--- config.mk ---
export PLATFORM = ihp-sg13g2
export DESIGN_NAME = por_rst_seq
export DESIGN_NICKNAME = d
export VERILOG_FILES = /design/src/rtl/por_rst_seq.sv
export SDC_FILE = /design/constraint.sdc
export NUM_CORES = 1
export LEC_CHECK = 0
export BUFFER_PORTS_ARGS = -buffer_cell sg13g2_buf_1
export CAP_MARGIN = 40
export CORE_UTILIZATION = 40
export DETAILED_ROUTE_END_ITERATION = 6
export PLACE_DENSITY = 0.63
export SLEW_MARGIN = 20
export SYNTH_ARGS = -nofsm -noshare
export SYNTH_HDL_FRONTEND = slang
export SYNTH_SLANG_ARGS = --single-unit
--- constraint.sdc ---
create_clock -name osc_ck -period 1.3 [get_ports osc_ck]
set_input_delay 0.195 -clock osc_ck [delete_from_list [all_inputs] [get_ports osc_ck]]
set_output_delay 0.195 -clock osc_ck [all_outputs]
set_load 0.05 [all_outputs]
--- src/rtl/por_rst_seq.sv ---
// rtl/por_rst_seq.sv - reset-release sequencer following the POR pulse
module por_rst_seq #(
  parameter int          NDOM      = 4,
  parameter int          GAPW      = 8,
  parameter int          ACK_TO    = 255,
  parameter logic [2:0]  OTRIP_RST = 3'b000
) (
  input  logic             osc_ck,
  input  logic             rsb,
  input  logic             por_in,
  input  logic             startup_done,
  input  logic [GAPW-1:0]  gap,
  input  logic             ack_en,
  input  logic [NDOM-1:0]  dom_ack,
  input  logic             otrip_wr,
  input  logic [2:0]       otrip_req,
  output logic [NDOM-1:0]  dom_rstb,
  output logic [2:0]       otrip,
  output logic             otrip_ack,
  output logic             otrip_rej,
  output logic             seq_done,
  output logic             seq_err,
  output logic [2:0]       state
);

  localparam int             IW      = (NDOM > 1) ? $clog2(NDOM) : 1;
  localparam logic [IW-1:0]  IDX_LAST = IW'(NDOM - 1);
  // to_cnt holds cycles already spent in WAIT_ACK; timeout fires on the edge it would reach ACK_TO
  localparam logic [9:0]     TO_LAST  = 10'(ACK_TO - 1);

  typedef enum logic [2:0] {
    HOLD     = 3'd0,
    ARMED    = 3'd1,
    RELEASE  = 3'd2,
    GAP      = 3'd3,
    WAIT_ACK = 3'd4,
    DONE     = 3'd5,
    ERR      = 3'd6
  } state_t;

  state_t            state_q, state_d;
  logic [IW-1:0]     idx_q, idx_d;
  logic [GAPW-1:0]   gap_cnt_q, gap_cnt_d;
  logic [9:0]        to_cnt_q, to_cnt_d;
  logic [GAPW-1:0]   gap_lat_q, gap_lat_d;
  logic              ack_en_lat_q, ack_en_lat_d;
  logic [NDOM-1:0]   dom_rstb_q, dom_rstb_d;
  logic [2:0]        otrip_q, otrip_d;
  logic              otrip_ack_q, otrip_ack_d;
  logic              otrip_rej_q, otrip_rej_d;
  logic              seq_done_q, seq_done_d;
  logic              seq_err_q, seq_err_d;
  logic              retrig;
  logic              advance;

  // next-state and next-output computation; outputs are registered from these
  always_comb begin
    state_d      = state_q;
    idx_d        = idx_q;
    gap_cnt_d    = gap_cnt_q;
    to_cnt_d     = to_cnt_q;
    gap_lat_d    = gap_lat_q;
    ack_en_lat_d = ack_en_lat_q;
    dom_rstb_d   = dom_rstb_q;
    otrip_d      = otrip_q;
    otrip_ack_d  = 1'b0;
    otrip_rej_d  = 1'b0;
    seq_done_d   = seq_done_q;
    seq_err_d    = seq_err_q;
    advance      = 1'b0;
    retrig       = por_in && (state_q inside {RELEASE, GAP, WAIT_ACK, DONE, ERR});

    if (retrig) begin
      // a new POR pulse outranks any trip write; the write is refused
      state_d      = ARMED;
      idx_d        = '0;
      dom_rstb_d   = '0;
      seq_done_d   = 1'b0;
      seq_err_d    = 1'b0;
      gap_lat_d    = gap;
      ack_en_lat_d = ack_en;
      otrip_rej_d  = otrip_wr;
    end else begin
      if (otrip_wr) begin
        if (state_q == DONE) begin
          otrip_d     = otrip_req;
          otrip_ack_d = 1'b1;
        end else begin
          otrip_rej_d = 1'b1;
        end
      end

      case (state_q)
        HOLD: begin
          if (por_in && startup_done) begin
            state_d      = ARMED;
            gap_lat_d    = gap;
            ack_en_lat_d = ack_en;
          end
        end
        ARMED: begin
          if (!por_in) state_d = RELEASE;
        end
        RELEASE: begin
          dom_rstb_d[idx_q] = 1'b1;
          if (ack_en_lat_q) begin
            state_d  = WAIT_ACK;
            to_cnt_d = '0;
          end else begin
            advance = 1'b1;
          end
        end
        GAP: begin
          gap_cnt_d = gap_cnt_q - GAPW'(1);
          if (gap_cnt_q <= GAPW'(1)) begin
            idx_d   = idx_q + IW'(1);
            state_d = RELEASE;
          end
        end
        WAIT_ACK: begin
          // ack is checked first so a coincident timeout loses
          if (dom_ack[idx_q]) begin
            advance = 1'b1;
          end else if (to_cnt_q >= TO_LAST) begin
            state_d   = ERR;
            seq_err_d = 1'b1;
          end else if (to_cnt_q != 10'h3ff) begin
            to_cnt_d = to_cnt_q + 10'd1;
          end
        end
        DONE: ;
        ERR: ;
        default: state_d = HOLD;
      endcase

      // shared hand-off after a domain is released (and acknowledged if required)
      if (advance) begin
        if (idx_q == IDX_LAST) begin
          state_d    = DONE;
          seq_done_d = 1'b1;
        end else if (gap_lat_q == '0) begin
          idx_d   = idx_q + IW'(1);
          state_d = RELEASE;
        end else begin
          gap_cnt_d = gap_lat_q;
          state_d   = GAP;
        end
      end
    end
  end

  // state and output registers with synchronous active-low reset
  always_ff @(posedge osc_ck) begin
    if (!rsb) begin
      state_q      <= HOLD;
      idx_q        <= '0;
      gap_cnt_q    <= '0;
      to_cnt_q     <= '0;
      gap_lat_q    <= '0;
      ack_en_lat_q <= 1'b0;
      dom_rstb_q   <= '0;
      otrip_q      <= OTRIP_RST;
      otrip_ack_q  <= 1'b0;
      otrip_rej_q  <= 1'b0;
      seq_done_q   <= 1'b0;
      seq_err_q    <= 1'b0;
    end else begin
      state_q      <= state_d;
      idx_q        <= idx_d;
      gap_cnt_q    <= gap_cnt_d;
      to_cnt_q     <= to_cnt_d;
      gap_lat_q    <= gap_lat_d;
      ack_en_lat_q <= ack_en_lat_d;
      dom_rstb_q   <= dom_rstb_d;
      otrip_q      <= otrip_d;
      otrip_ack_q  <= otrip_ack_d;
      otrip_rej_q  <= otrip_rej_d;
      seq_done_q   <= seq_done_d;
      seq_err_q    <= seq_err_d;
    end
  end

  assign dom_rstb  = dom_rstb_q;
  assign otrip     = otrip_q;
  assign otrip_ack = otrip_ack_q;
  assign otrip_rej = otrip_rej_q;
  assign seq_done  = seq_done_q;
  assign seq_err   = seq_err_q;
  assign state     = state_q;

endmodule

==> results of run 1 <==
-- power breakdown --
group | internal (mW) | switching [mW]
Sequential | 1.86 | 0.0317
Clock | 0.283 | 0.317
Combinational | 0.215 | 0.293
-- area by class of cell --
cell class	instances	share of cell area (%)
multi-input combinational	228	40.6
sequential	43	37.5
timing repair buffer	89	12.3
tie	43	5.54
clock buffer	11	2.58
inverter	10	0.999
clock inverter	5	0.484
-- final timing paths --
path / depth (start not counted) / end / startpoint / slack, ns
setup / recovery: 8 / to_cnt_q[1] / state[1] / 0.09
hold / removal: 3 / otrip[2] / otrip_req[2] / 0.12
setup reg to reg: 8 / to_cnt_q[1] / state[1] / 0.09
hold reg to reg: 2 / dom_rstb[1] / dom_rstb[1] / 0.28
-- worst reg2reg max path, stage by stage (launching register included) --
cell	delay, ns
dfrbpq_2	0.20
buf_2	0.12
o21ai_1	0.12
nand2b_2	0.12
and3_2	0.15
nand2_2	0.09
buf_1	0.12
o21ai_1	0.11
a21oi_1	0.07
-- state kept, by name, summed over array words and instances (netlist names) --
| name | cells |
|---|---|
| to_cnt_q | 10 |
| gap_cnt_q | 8 |
| gap_lat_q | 8 |
| dom_rstb | 4 |
| otrip | 3 |
| state | 3 |
| idx_q | 2 |
| ack_en_lat_q | 1 |
| otrip_ack | 1 |
| otrip_rej | 1 |
| seq_done | 1 |
| seq_err | 1 |
-- metrics by stage --
step | cells | instance area [sq um] | hold slack, ns | TNS [ns] | setup WS (ns)
after CTS | 421 | 5530 | 0.111 | 0 | 0.0101
after global placement | 405 | 5360 | 0.263 | 0 | 0.0229
after global routing | 429 | 5630 | 0.103 | -0.00996 | -0.00660
final | 429 | 5630 | 0.122 | 0 | 0.0864
after detailed placement | 405 | 5360 | 0.278 | 0 | 0.0271
after floorplan | 340 | 4890 | 0.251 | 0 | 0.0423
-- cells in the final DEF, fill, tap and decap left out, types with 2 or more instances in the layout --
| master | synthesis | final |
|---|---|---|
| o21ai_1 | 25 | 25 |
| or4_1 | 3 | 3 |
| inv_1 | 9 | 14 |
| nor4_1 | 2 | 2 |
| buf_1 | 8 | 78 |
| nand4_1 | 7 | 7 |
| nor2b_1 | 7 | 6 |
| and2_1 | 24 | 22 |
| a21oi_1 | 36 | 36 |
| nand3b_1 | 3 | 3 |
| buf_4 | 1 | 13 |
| nand3_1 | 19 | 19 |
| tiehi | 1 | 43 |
| nor2_2 | 1 | 3 |
| mux2_1 | 13 | 13 |
| dfrbpq_2 | 0 | 3 |
| a21o_1 | 3 | 3 |
| nor2b_2 | 1 | 2 |
| nand2_2 | 1 | 3 |
| nor3_1 | 7 | 7 |
| buf_2 | 6 | 9 |
| nand2b_1 | 11 | 11 |
| dfrbpq_1 | 43 | 40 |
| or2_1 | 2 | 2 |
| a22oi_1 | 4 | 4 |
| nand2_1 | 17 | 15 |
| a221oi_1 | 6 | 6 |
| and2_2 | 0 | 2 |
| nor2_1 | 30 | 28 |
-- layer usage --
metal,up-vias,routed length (microns),track usage [%]
Metal1,1299,-,-
Metal2,1014,4390,14.9
Metal3,35,4050,10.2
Metal4,0,165,0
Metal5,-,0,0
-- repair_timing --
item	in CTS	in global routing
setup buffers	0	8
setup endpoints to repair	1	34
gates resized for setup	1	13
pin swaps	0	7
-- cell usage after synthesis --
library cell and number:
and3_2 1, dfrbpq_1 43, nand2b_2 1, buf_4 1, nand2_2 1, nand2_1 17
buf_2 6, a21oi_1 36, a221oi_1 6, and4_1 1, nand3_1 19, nor2_1 30
tiehi 1, mux4_1 1, nand3b_1 3, a22oi_1 4, nand4_1 7, buf_8 1
nor3_1 7, nor4_1 2, inv_2 1, and2_1 24, or4_1 3, nor2b_1 7
nand2b_1 11, o21ai_1 25, nor2b_2 1, buf_1 8, mux2_1 13, or2_1 2
nor4_2 1, or3_1 1, inv_1 9, a21o_1 3, nor2_2 1
-- logic make-up after synthesis --
family,Yosys count,synth area share [%]
mux,14,5.98
buf+inv,26,4.51
simple gates,140,27.6
compound gates,74,15.8
other cells,1,0.158
flops,43,46.0
==> reports/results.ini, run 1 <==
[route]
antenna_left=0
routed_via_density=5.47
wirelength_microns=8600
first_iter_violations=140
avgRoutedWirePerCell_microns=20.0
vias=2348
drc=0
first_pass_iters=4

[yosys]
synth.avg_cell_area_sq_um=15.4
syn_inst=298
yosys.area.top_type_share_pct=46.0
yosys_warnings=1
ys_ff_latch=43
synth_top_area_cell=dfrbpq_1
synth_cell_types=35
ys_top_cells_by_area=dfrbpq_1, a21oi_1, mux2_1
synthesis.area_sq_um=4580
yosysSeqAreaShare_pct=46.0

[global_route]
overflow=0
grt_first_pass_wirelength_microns=14100
grt_usage_pct=6.16
grt_max_degree=9
grt_pass1_vias=2368
antenna_found_initial=0

[critical_path]
cp_num_buf_inv=2
arrival_ns=1.33
required_ns=1.42
crit_path_top_delay_cell=dfrbpq_2
cp_top_family=simple AND/OR/NAND/NOR gates
worst_path_most_repeated_cell=o21ai_1
cp_max_fo=8
end_kind=flip-flop
startpoint_type=flip-flop
path_cells=buf_2 -> o21ai_1 -> nand2b_2 -> and3_2 -> nand2_2 -> buf_1 -> o21ai_1 -> a21oi_1
critical_path.max_stage_delay_ns=0.20
critical_path_class=reg -> reg

[cells_and_area]
multiInputGateArea_sq_um=2280
syn2layout_area_growth_pct=22.8
regArea_sq_um=2110
post-route-util_pct=51.8
n_antenna_cell=0
nets=445
drive_gt1_share_pct=9.09
fillers=668

[placement]
place_congestion=0.472
dpl.hpwl_microns=6760
port_buffers=34

[floorplanning]
start_util_pct=42.1
die-area_sq_um=20200
fp-row-count=27
io-pin-count=35
die_h_microns=142
coreArea_sq_um=10900
fp.dieW_microns=142
n_tap_cell=0

[clock_tree]
insertion_delay_ns=0.24
cts_made_buffers=9
cts_sinks=43
cts_buffer_depth=2
clkTransAtPathRegs_ns=0.05
cts_root_buffer=buf_4
htree_levels=3
cts_tree=done
cts_hold_buffers=0

[sta]
drv_fanout=0
hold_violations=0
slew_headroom_pct=91.1
fin_skew_ns=0.00868
rsz0062_at_grt=yes
worst_pin_slew_ns=0.223
drv_slew=0
clock.fmax_mhz=824
min_period_ns=1.21
finalCritPeriodShare_pct=93.4
setup_viol=0

[power]
p_leak_nw=343
power.density_nw_per_um2=533
power_mw=3.00
peakVddDrop_mv=7.49

[run]
max_cap_violations=0

[outcome]
outcome=completed

[min_path]
min_path_type=in -> reg

Power figures use the tool's default switching activity.
==> run 2, diff against run 1 <==
--- a/config.mk
+++ b/config.mk
@@ -11,4 +11,5 @@
 export DETAILED_ROUTE_END_ITERATION = 6
 export PLACE_DENSITY = 0.63
+export SETUP_SLACK_MARGIN = 0.02
 export SLEW_MARGIN = 20
 export SYNTH_ARGS = -nofsm -noshare
==> constraint.sdc (replaced) <==
create_clock -name osc_ck -period 1.3 [get_ports osc_ck]
set_input_delay 0.195 -clock osc_ck [delete_from_list [all_inputs] [get_ports osc_ck]]
set_output_delay 0.195 -clock osc_ck [all_outputs]
set_load 0.02 [all_outputs]
==> run 2 against run 1 <==
  * The flow now finishes with violations (negative setup slack)
  * Sequential share of layout area is 0.56 points lower
  * Count of clock-buffer cells in the layout is 2 lower
  * Core utilization is 0.70 points higher
  * Power is 0.63% lower
  * Setup slack worse by 0.097 ns
  * Maximum frequency is 7.4% lower
  * Clock skew is 0.0028 ns lower
  * Critical endpoint is now to_cnt_q[3]
==> reports/results.ini, run 2 (synthesized netlist as in run 1, its figures left out) <==
[clock_tree]
insertion_delay_ns=0.23  ; about the same
cts_buffer_depth=2  ; unchanged
cts_tree=done
cts_made_buffers=9  ; unchanged
cts_sinks=43  ; unchanged
clkTransAtPathRegs_ns=0.05  ; about the same
htree_levels=3  ; unchanged
cts_root_buffer=buf_4

[floorplanning]
die_h_microns=142  ; unchanged
n_tap_cell=0  ; unchanged
coreArea_sq_um=10900  ; unchanged
fp.dieW_microns=142  ; unchanged
die-area_sq_um=20200  ; unchanged
fp-row-count=27  ; unchanged
io-pin-count=35  ; unchanged
start_util_pct=42.1  ; unchanged

[cells_and_area]
fillers=677  ; +1.3%
final_common_cell=buf_1
drive_gt1_share_pct=8.92  ; -0.17 points
n_antenna_cell=0  ; unchanged
top_regs=to_cnt_q (10), gap_cnt_q (8), gap_lat_q (8)
regArea_sq_um=2110  ; -0.17%
stdcell_count=437  ; +1.9%
nets=455  ; +2.2%
top_register=to_cnt_q
multiInputGateArea_sq_um=2280  ; about the same
syn2layout_area_growth_pct=24.5
mostFrequentLayoutCells=buf_1, tiehi, dfrbpq_1, a21oi_1, nor2_1
largest_register_ffs=10  ; unchanged

[sta]
drv_fanout=0  ; unchanged
rsz0062_at_grt=yes
drv_slew=0  ; unchanged
hold_violations=0  ; unchanged
slew_headroom_pct=92.9  ; +1.9 points
finalCritPeriodShare_pct=101  ; +7.4 points
setup_viol=1  ; +1
fin_skew_ns=0.00589  ; -0.00280 ns
worst_pin_slew_ns=0.177  ; -0.0466 ns
setup_tns_ns=-0.0105  ; -0.0105 ns
setup_ws_ns=-0.0105  ; -0.0968 ns
min_period_ns=1.31  ; +0.0968 ns
clock.fmax_mhz=763  ; -7.4%

[min_path]
min_path_type=in -> reg
worstHoldEndpoint=otrip[1]
hold_path_depth=3  ; unchanged
hp-start=otrip_req[1]

[critical_path]
worst_r2r_endpoint=to_cnt_q[3]
path_cells=buf_2 -> buf_8 -> o21ai_1 -> nand2b_2 -> and3_2 -> nand2_2 -> buf_2 -> or4_1 -> a21oi_2
arrival_ns=1.42  ; +0.09 ns
worst_path_most_repeated_cell=buf_2
end_kind=flip-flop
reg2reg_from=state[1]
required_ns=1.41  ; about the same
rr_worst_depth=9  ; +1
startpoint_type=flip-flop
cp_max_fo=8  ; unchanged
crit_path_top_delay_cell=dfrbpq_1
critical_path.max_stage_delay_ns=0.19  ; about the same
critical_path_class=reg -> reg
rrSetupSlack_ns=-0.01  ; -0.10 ns
cp-startpoint=state[1]

[power]
power.density_nw_per_um2=523  ; -2.0%
power_mw=2.98  ; -0.63%
peakVddDrop_mv=5.26  ; -30%
p_leak_nw=336  ; -2.2%

[route]
first_iter_violations=122  ; -13%
highest_layer=Metal4
wl_metal3_microns=4160  ; +2.8%
drc=0  ; unchanged
avgRoutedWirePerCell_microns=20.2  ; +0.82%
vias=2433  ; +3.6%
metal4WireLength_microns=225  ; +36%
antenna_left=0  ; unchanged
routed_via_density=5.57  ; +1.7%
wirelength_microns=8830  ; +2.7%
wl_metal2_microns=4450  ; +1.3%
first_pass_iters=4  ; unchanged

[placement]
place_congestion=0.471  ; -0.40%
dp.cells=405  ; unchanged
port_buffers=34  ; unchanged
dpl.hpwl_microns=6700  ; -0.96%

[outcome]
outcome=finished, violations left
violations=negative setup slack

[global_route]
grt_max_degree=9  ; unchanged
grt_pass1_vias=2457  ; +3.8%
antenna_found_initial=0  ; unchanged
grt_usage_pct=6.26  ; +0.096 points
overflow=0  ; unchanged
grt_first_pass_wirelength_microns=14200  ; +1.1%

[run]
max_cap_violations=0  ; unchanged

==> run 2: cell count changes in the layout (fill, tap and decap cells not counted) <==
cell / delta
buf_8: +2
dfrbpq_2: -2
buf_2: +3
buf_4: -2
nor2_1: +1
nand2_2: -1
nand2_1: +1
dfrbpq_1: +2
a21oi_2: +1
nor2_2: -1
a21oi_1: -1
buf_1: +5
==> run 2: layer usage <==
metal	global-route usage, %	vias up
Metal1	-	1314
Metal2	14.6	1073
Metal5	0	-
Metal4	0	0
Metal3	10.8	46
==> run 2: how the worst max path moves through the flow <==
stage,endpoint,slack (ns)
6_report,to_cnt_q[3],-0.01
5_1_grt,to_cnt_q[3],-0.07
4_1_cts,to_cnt_q[5],0.03
3_5_place_dp,to_cnt_q[1],0.03
3_3_place_gp,to_cnt_q[7],0.06
2_1_floorplan,to_cnt_q[4],0.07
==> run 2: cell type report <==
class	instances	area share [%]
inverter	10	0.986
multi-input combinational	228	40.0
timing repair buffer	99	13.8
tie	43	5.47
clock inverter	5	0.477
sequential	43	37.0
clock buffer	9	2.29
==> run 2: timing repair <==
| action | CTS | global route |
|---|---|---|
| endpoints found under the setup margin | 5 | 39 |
| pin swaps | 0 | 14 |
| setup buffers | 0 | 18 |
| resized for setup | 1 | 10 |
| hold buffers | 0 | 0 |
==> run 2: through the flow <==
step                      cell area (sq um)  hold WS, ns  util (%)  setup WS [ns]
after global placement                 5380        0.266      49.4         0.0582
final                                  5700        0.130      52.5        -0.0105
after detailed placement               5380        0.266      49.4         0.0251
after CTS                              5540        0.110      50.9         0.0275
after floorplan                        4890        0.251         -         0.0688
after global routing                   5700        0.101      52.5        -0.0717
==> run 2: worst max-delay path, delay by kind of cell (launching register included) <==
kind,cells,cell delay (ns)
AO/OA/AOI/OAI,2,0.19
buffers and inverters,3,0.28
flip-flops,1,0.19
AND/OR/NAND/NOR,4,0.53
==> run 2: power breakdown <==
group | internal, mW | switching (mW) | total, mW
clock | 0.266 | 0.312 | 0.578
sequential | 1.86 | 0.0292 | 1.89
combinational | 0.230 | 0.286 | 0.515
==> run 3, diff against run 2 <==
Settings changed: CORE_UTILIZATION 40 to 55, PLACE_DENSITY 0.63 to 0.82, SKIP_LAST_GASP set to 1.
==> run 3 against run 2 <==
  * The run now ends clean
  * Sequential cell count did not move
  * Critical path type unchanged
  * Highest routed layer is now Metal5
  * Critical endpoint is now gap_cnt_q[5]
  * Final area fell by 0.45%
  * Maximum frequency rose by 2.1%
  * Power fell by 0.66%
  * Worst hold slack improved by 0.015 ns
  * Setup slack improved by 0.027 ns
  * Largest power group unchanged
  * Via count rose by 1.7%
  * Die area fell by 21%
==> reports/results.ini, run 3 (synthesized netlist as in run 1, its figures left out) <==
[power]
power_mw=2.96  ; -0.66%
power.density_nw_per_um2=522  ; -0.21%
peakVddDrop_mv=4.65  ; -12%
p_leak_nw=166  ; -51%

[critical_path]
required_ns=1.40  ; about the same
crit_path_top_delay_cell=dfrbpq_2
rrSetupSlack_ns=0.02  ; +0.03 ns
critical_path.max_stage_delay_ns=0.21  ; +0.02 ns
cp_top_family=compound AO/OA/AOI/OAI gates
startpoint_type=flip-flop
path_cells=buf_1 -> nor2b_2 -> nand2_2 -> o21ai_1 -> buf_1 -> nand3_1 -> buf_4 -> o21ai_1 -> a221oi_1
worstSetupEndpoint=gap_cnt_q[5]
cp_max_fo=7  ; -1
reg2reg_from=state[1]
worst_r2r_endpoint=gap_cnt_q[5]
end_kind=flip-flop
arrival_ns=1.38  ; -0.04 ns
cp_num_buf_inv=3  ; unchanged
rr_worst_depth=9  ; unchanged
cp-startpoint=state[1]
critical_path_class=reg -> reg
crit_cells=9  ; unchanged

[sta]
min_period_ns=1.28  ; -0.0272 ns
worst_pin_slew_ns=0.228  ; +0.0516 ns
hold_violations=0  ; unchanged
fin_skew_ns=0.00529  ; -0.000593 ns
drv_fanout=0  ; unchanged
slew_headroom_pct=90.9  ; -2.1 points
setup_viol=0  ; -1
finalCritPeriodShare_pct=98.7  ; -2.1 points
drv_slew=0  ; unchanged
rsz0062_at_grt=yes
hold_ws_ns=0.146  ; +0.0154 ns
setup_tns_ns=0  ; +0.0105 ns
clock.fmax_mhz=779  ; +2.1%

[cells_and_area]
drive_gt1_share_pct=9.32  ; +0.40 points
finish.instance_area_sq_um=5680  ; -0.45%
n_antenna_cell=0  ; unchanged
syn2layout_area_growth_pct=23.9
top_regs=to_cnt_q (10), gap_cnt_q (8), gap_lat_q (8)
mostFrequentLayoutCells=buf_1, tiehi, dfrbpq_1, a21oi_1, nor2_1
fillers=374  ; -45%
final_common_cell=buf_1
top_register=to_cnt_q
multiInputGateArea_sq_um=2300  ; +0.72%
largest_register_ffs=10  ; unchanged
regArea_sq_um=2120  ; +0.34%
nets=447  ; -1.8%

[floorplanning]
die-area_sq_um=15900  ; -21%
n_tap_cell=0  ; unchanged
start_util_pct=58.1  ; +16 points
die_h_microns=126  ; -11%
fp.dieW_microns=126  ; -11%
io-pin-count=35  ; unchanged
fp-row-count=23  ; -15%
coreArea_sq_um=7890  ; -27%

[global_route]
grt_pass1_vias=2491  ; +1.4%
overflow=0  ; unchanged
grt_first_pass_wirelength_microns=14300  ; +0.81%
antenna_found_initial=0  ; unchanged
grt_usage_pct=7.95  ; +1.7 points
grt_max_degree=9  ; unchanged

[route]
antenna_left=0  ; unchanged
metal4WireLength_microns=342  ; +52%
avgRoutedWirePerCell_microns=20.5  ; +1.6%
first_iter_violations=170  ; +39%
routed_via_density=5.77  ; +3.6%
vias=2474  ; +1.7%
highest_layer=Metal5
wirelength_microns=8810  ; -0.28%
drc=0  ; unchanged
wl_metal2_microns=4290  ; -3.5%
first_pass_iters=4  ; unchanged
wl_metal3_microns=4160  ; about the same

[placement]
port_buffers=34  ; unchanged
place_congestion=0.493  ; +4.8%
dpl.hpwl_microns=6760  ; +0.94%
place_area_sq_um=5310  ; -1.2%

[clock_tree]
cts_made_buffers=9  ; unchanged
clkTransAtPathRegs_ns=0.04  ; about the same
cts_hold_buffers=0  ; unchanged
cts_sinks=43  ; unchanged
cts_buffer_depth=2  ; unchanged
insertion_delay_ns=0.23  ; about the same
cts_root_buffer=buf_4
cts_tree=done
htree_levels=3  ; unchanged

[run]
max_cap_violations=0  ; unchanged

[outcome]
outcome=completed

[min_path]
min_path_type=in -> reg

## run 3: cell count changes in the layout (fill, tap and decap cells not counted), sizes merged
cell  before  now
buf      108  100
## run 3: through the flow
step | instances | utilization (%) | setup WS, ns
4_1_cts | 414 | 69.9 | 0.0244
2_1_floorplan | 340 | - | 0.0688
3_5_place_dp | 395 | 67.3 | -0.0622
5_1_grt | 429 | 72.0 | -0.0573
6_report | 429 | 72.0 | 0.0167
3_3_place_gp | 395 | 67.3 | -0.0239
## run 3: how the worst min path moves through the flow
stage	start	endpoint	slack, ns	cells after the start
after floorplan	to_cnt_q[9]	to_cnt_q[9]	0.25	2
after global placement	to_cnt_q[9]	to_cnt_q[9]	0.27	2
after detailed placement	dom_rstb[0]	dom_rstb[0]	0.27	2
after CTS	otrip_req[1]	otrip[1]	0.13	3
after global routing	otrip_req[1]	otrip[1]	0.13	3
final	otrip_req[1]	otrip[1]	0.15	3
## run 3: layout make-up
type | count | area share, %
Inverter | 10 | 0.990
Clock inverter | 5 | 0.479
Clock buffer | 9 | 2.30
Tie cell | 43 | 5.50
Timing Repair Buffer | 91 | 13.0
Sequential cell | 43 | 37.3
Multi-Input combinational cell | 228 | 40.5
## run 3: routing by layer
metal | global-route usage, % | vias to the layer above
Metal1 | - | 1299
Metal2 | 19.8 | 1095
Metal3 | 12.9 | 78
Metal4 | 0 | 2
Metal5 | 0 | -
## run 3: worst register-to-register path, delay by kind of cell, from the launching register on
family,cells,stage delay [ns]
AO/OA/AOI/OAI,3,0.36
AND/OR/NAND/NOR,3,0.25
flip-flops,1,0.21
buffers and inverters,3,0.33
## run 3: timing repair
| action | CTS | global route |
|---|---|---|
| setup buffers | 5 | 15 |
| setup endpoints to repair | 8 | 36 |
| pin swaps | 2 | 10 |
| cloned | 0 | 0 |
| resized for setup | 2 | 15 |
## run 3: power by group
part / switching (mW) / internal (mW) / total, mW
clock network: 0.295 / 0.266 / 0.561
logic: 0.285 / 0.216 / 0.501
registers: 0.0365 / 1.86 / 1.90
total: 0.617 / 2.34 / 2.96
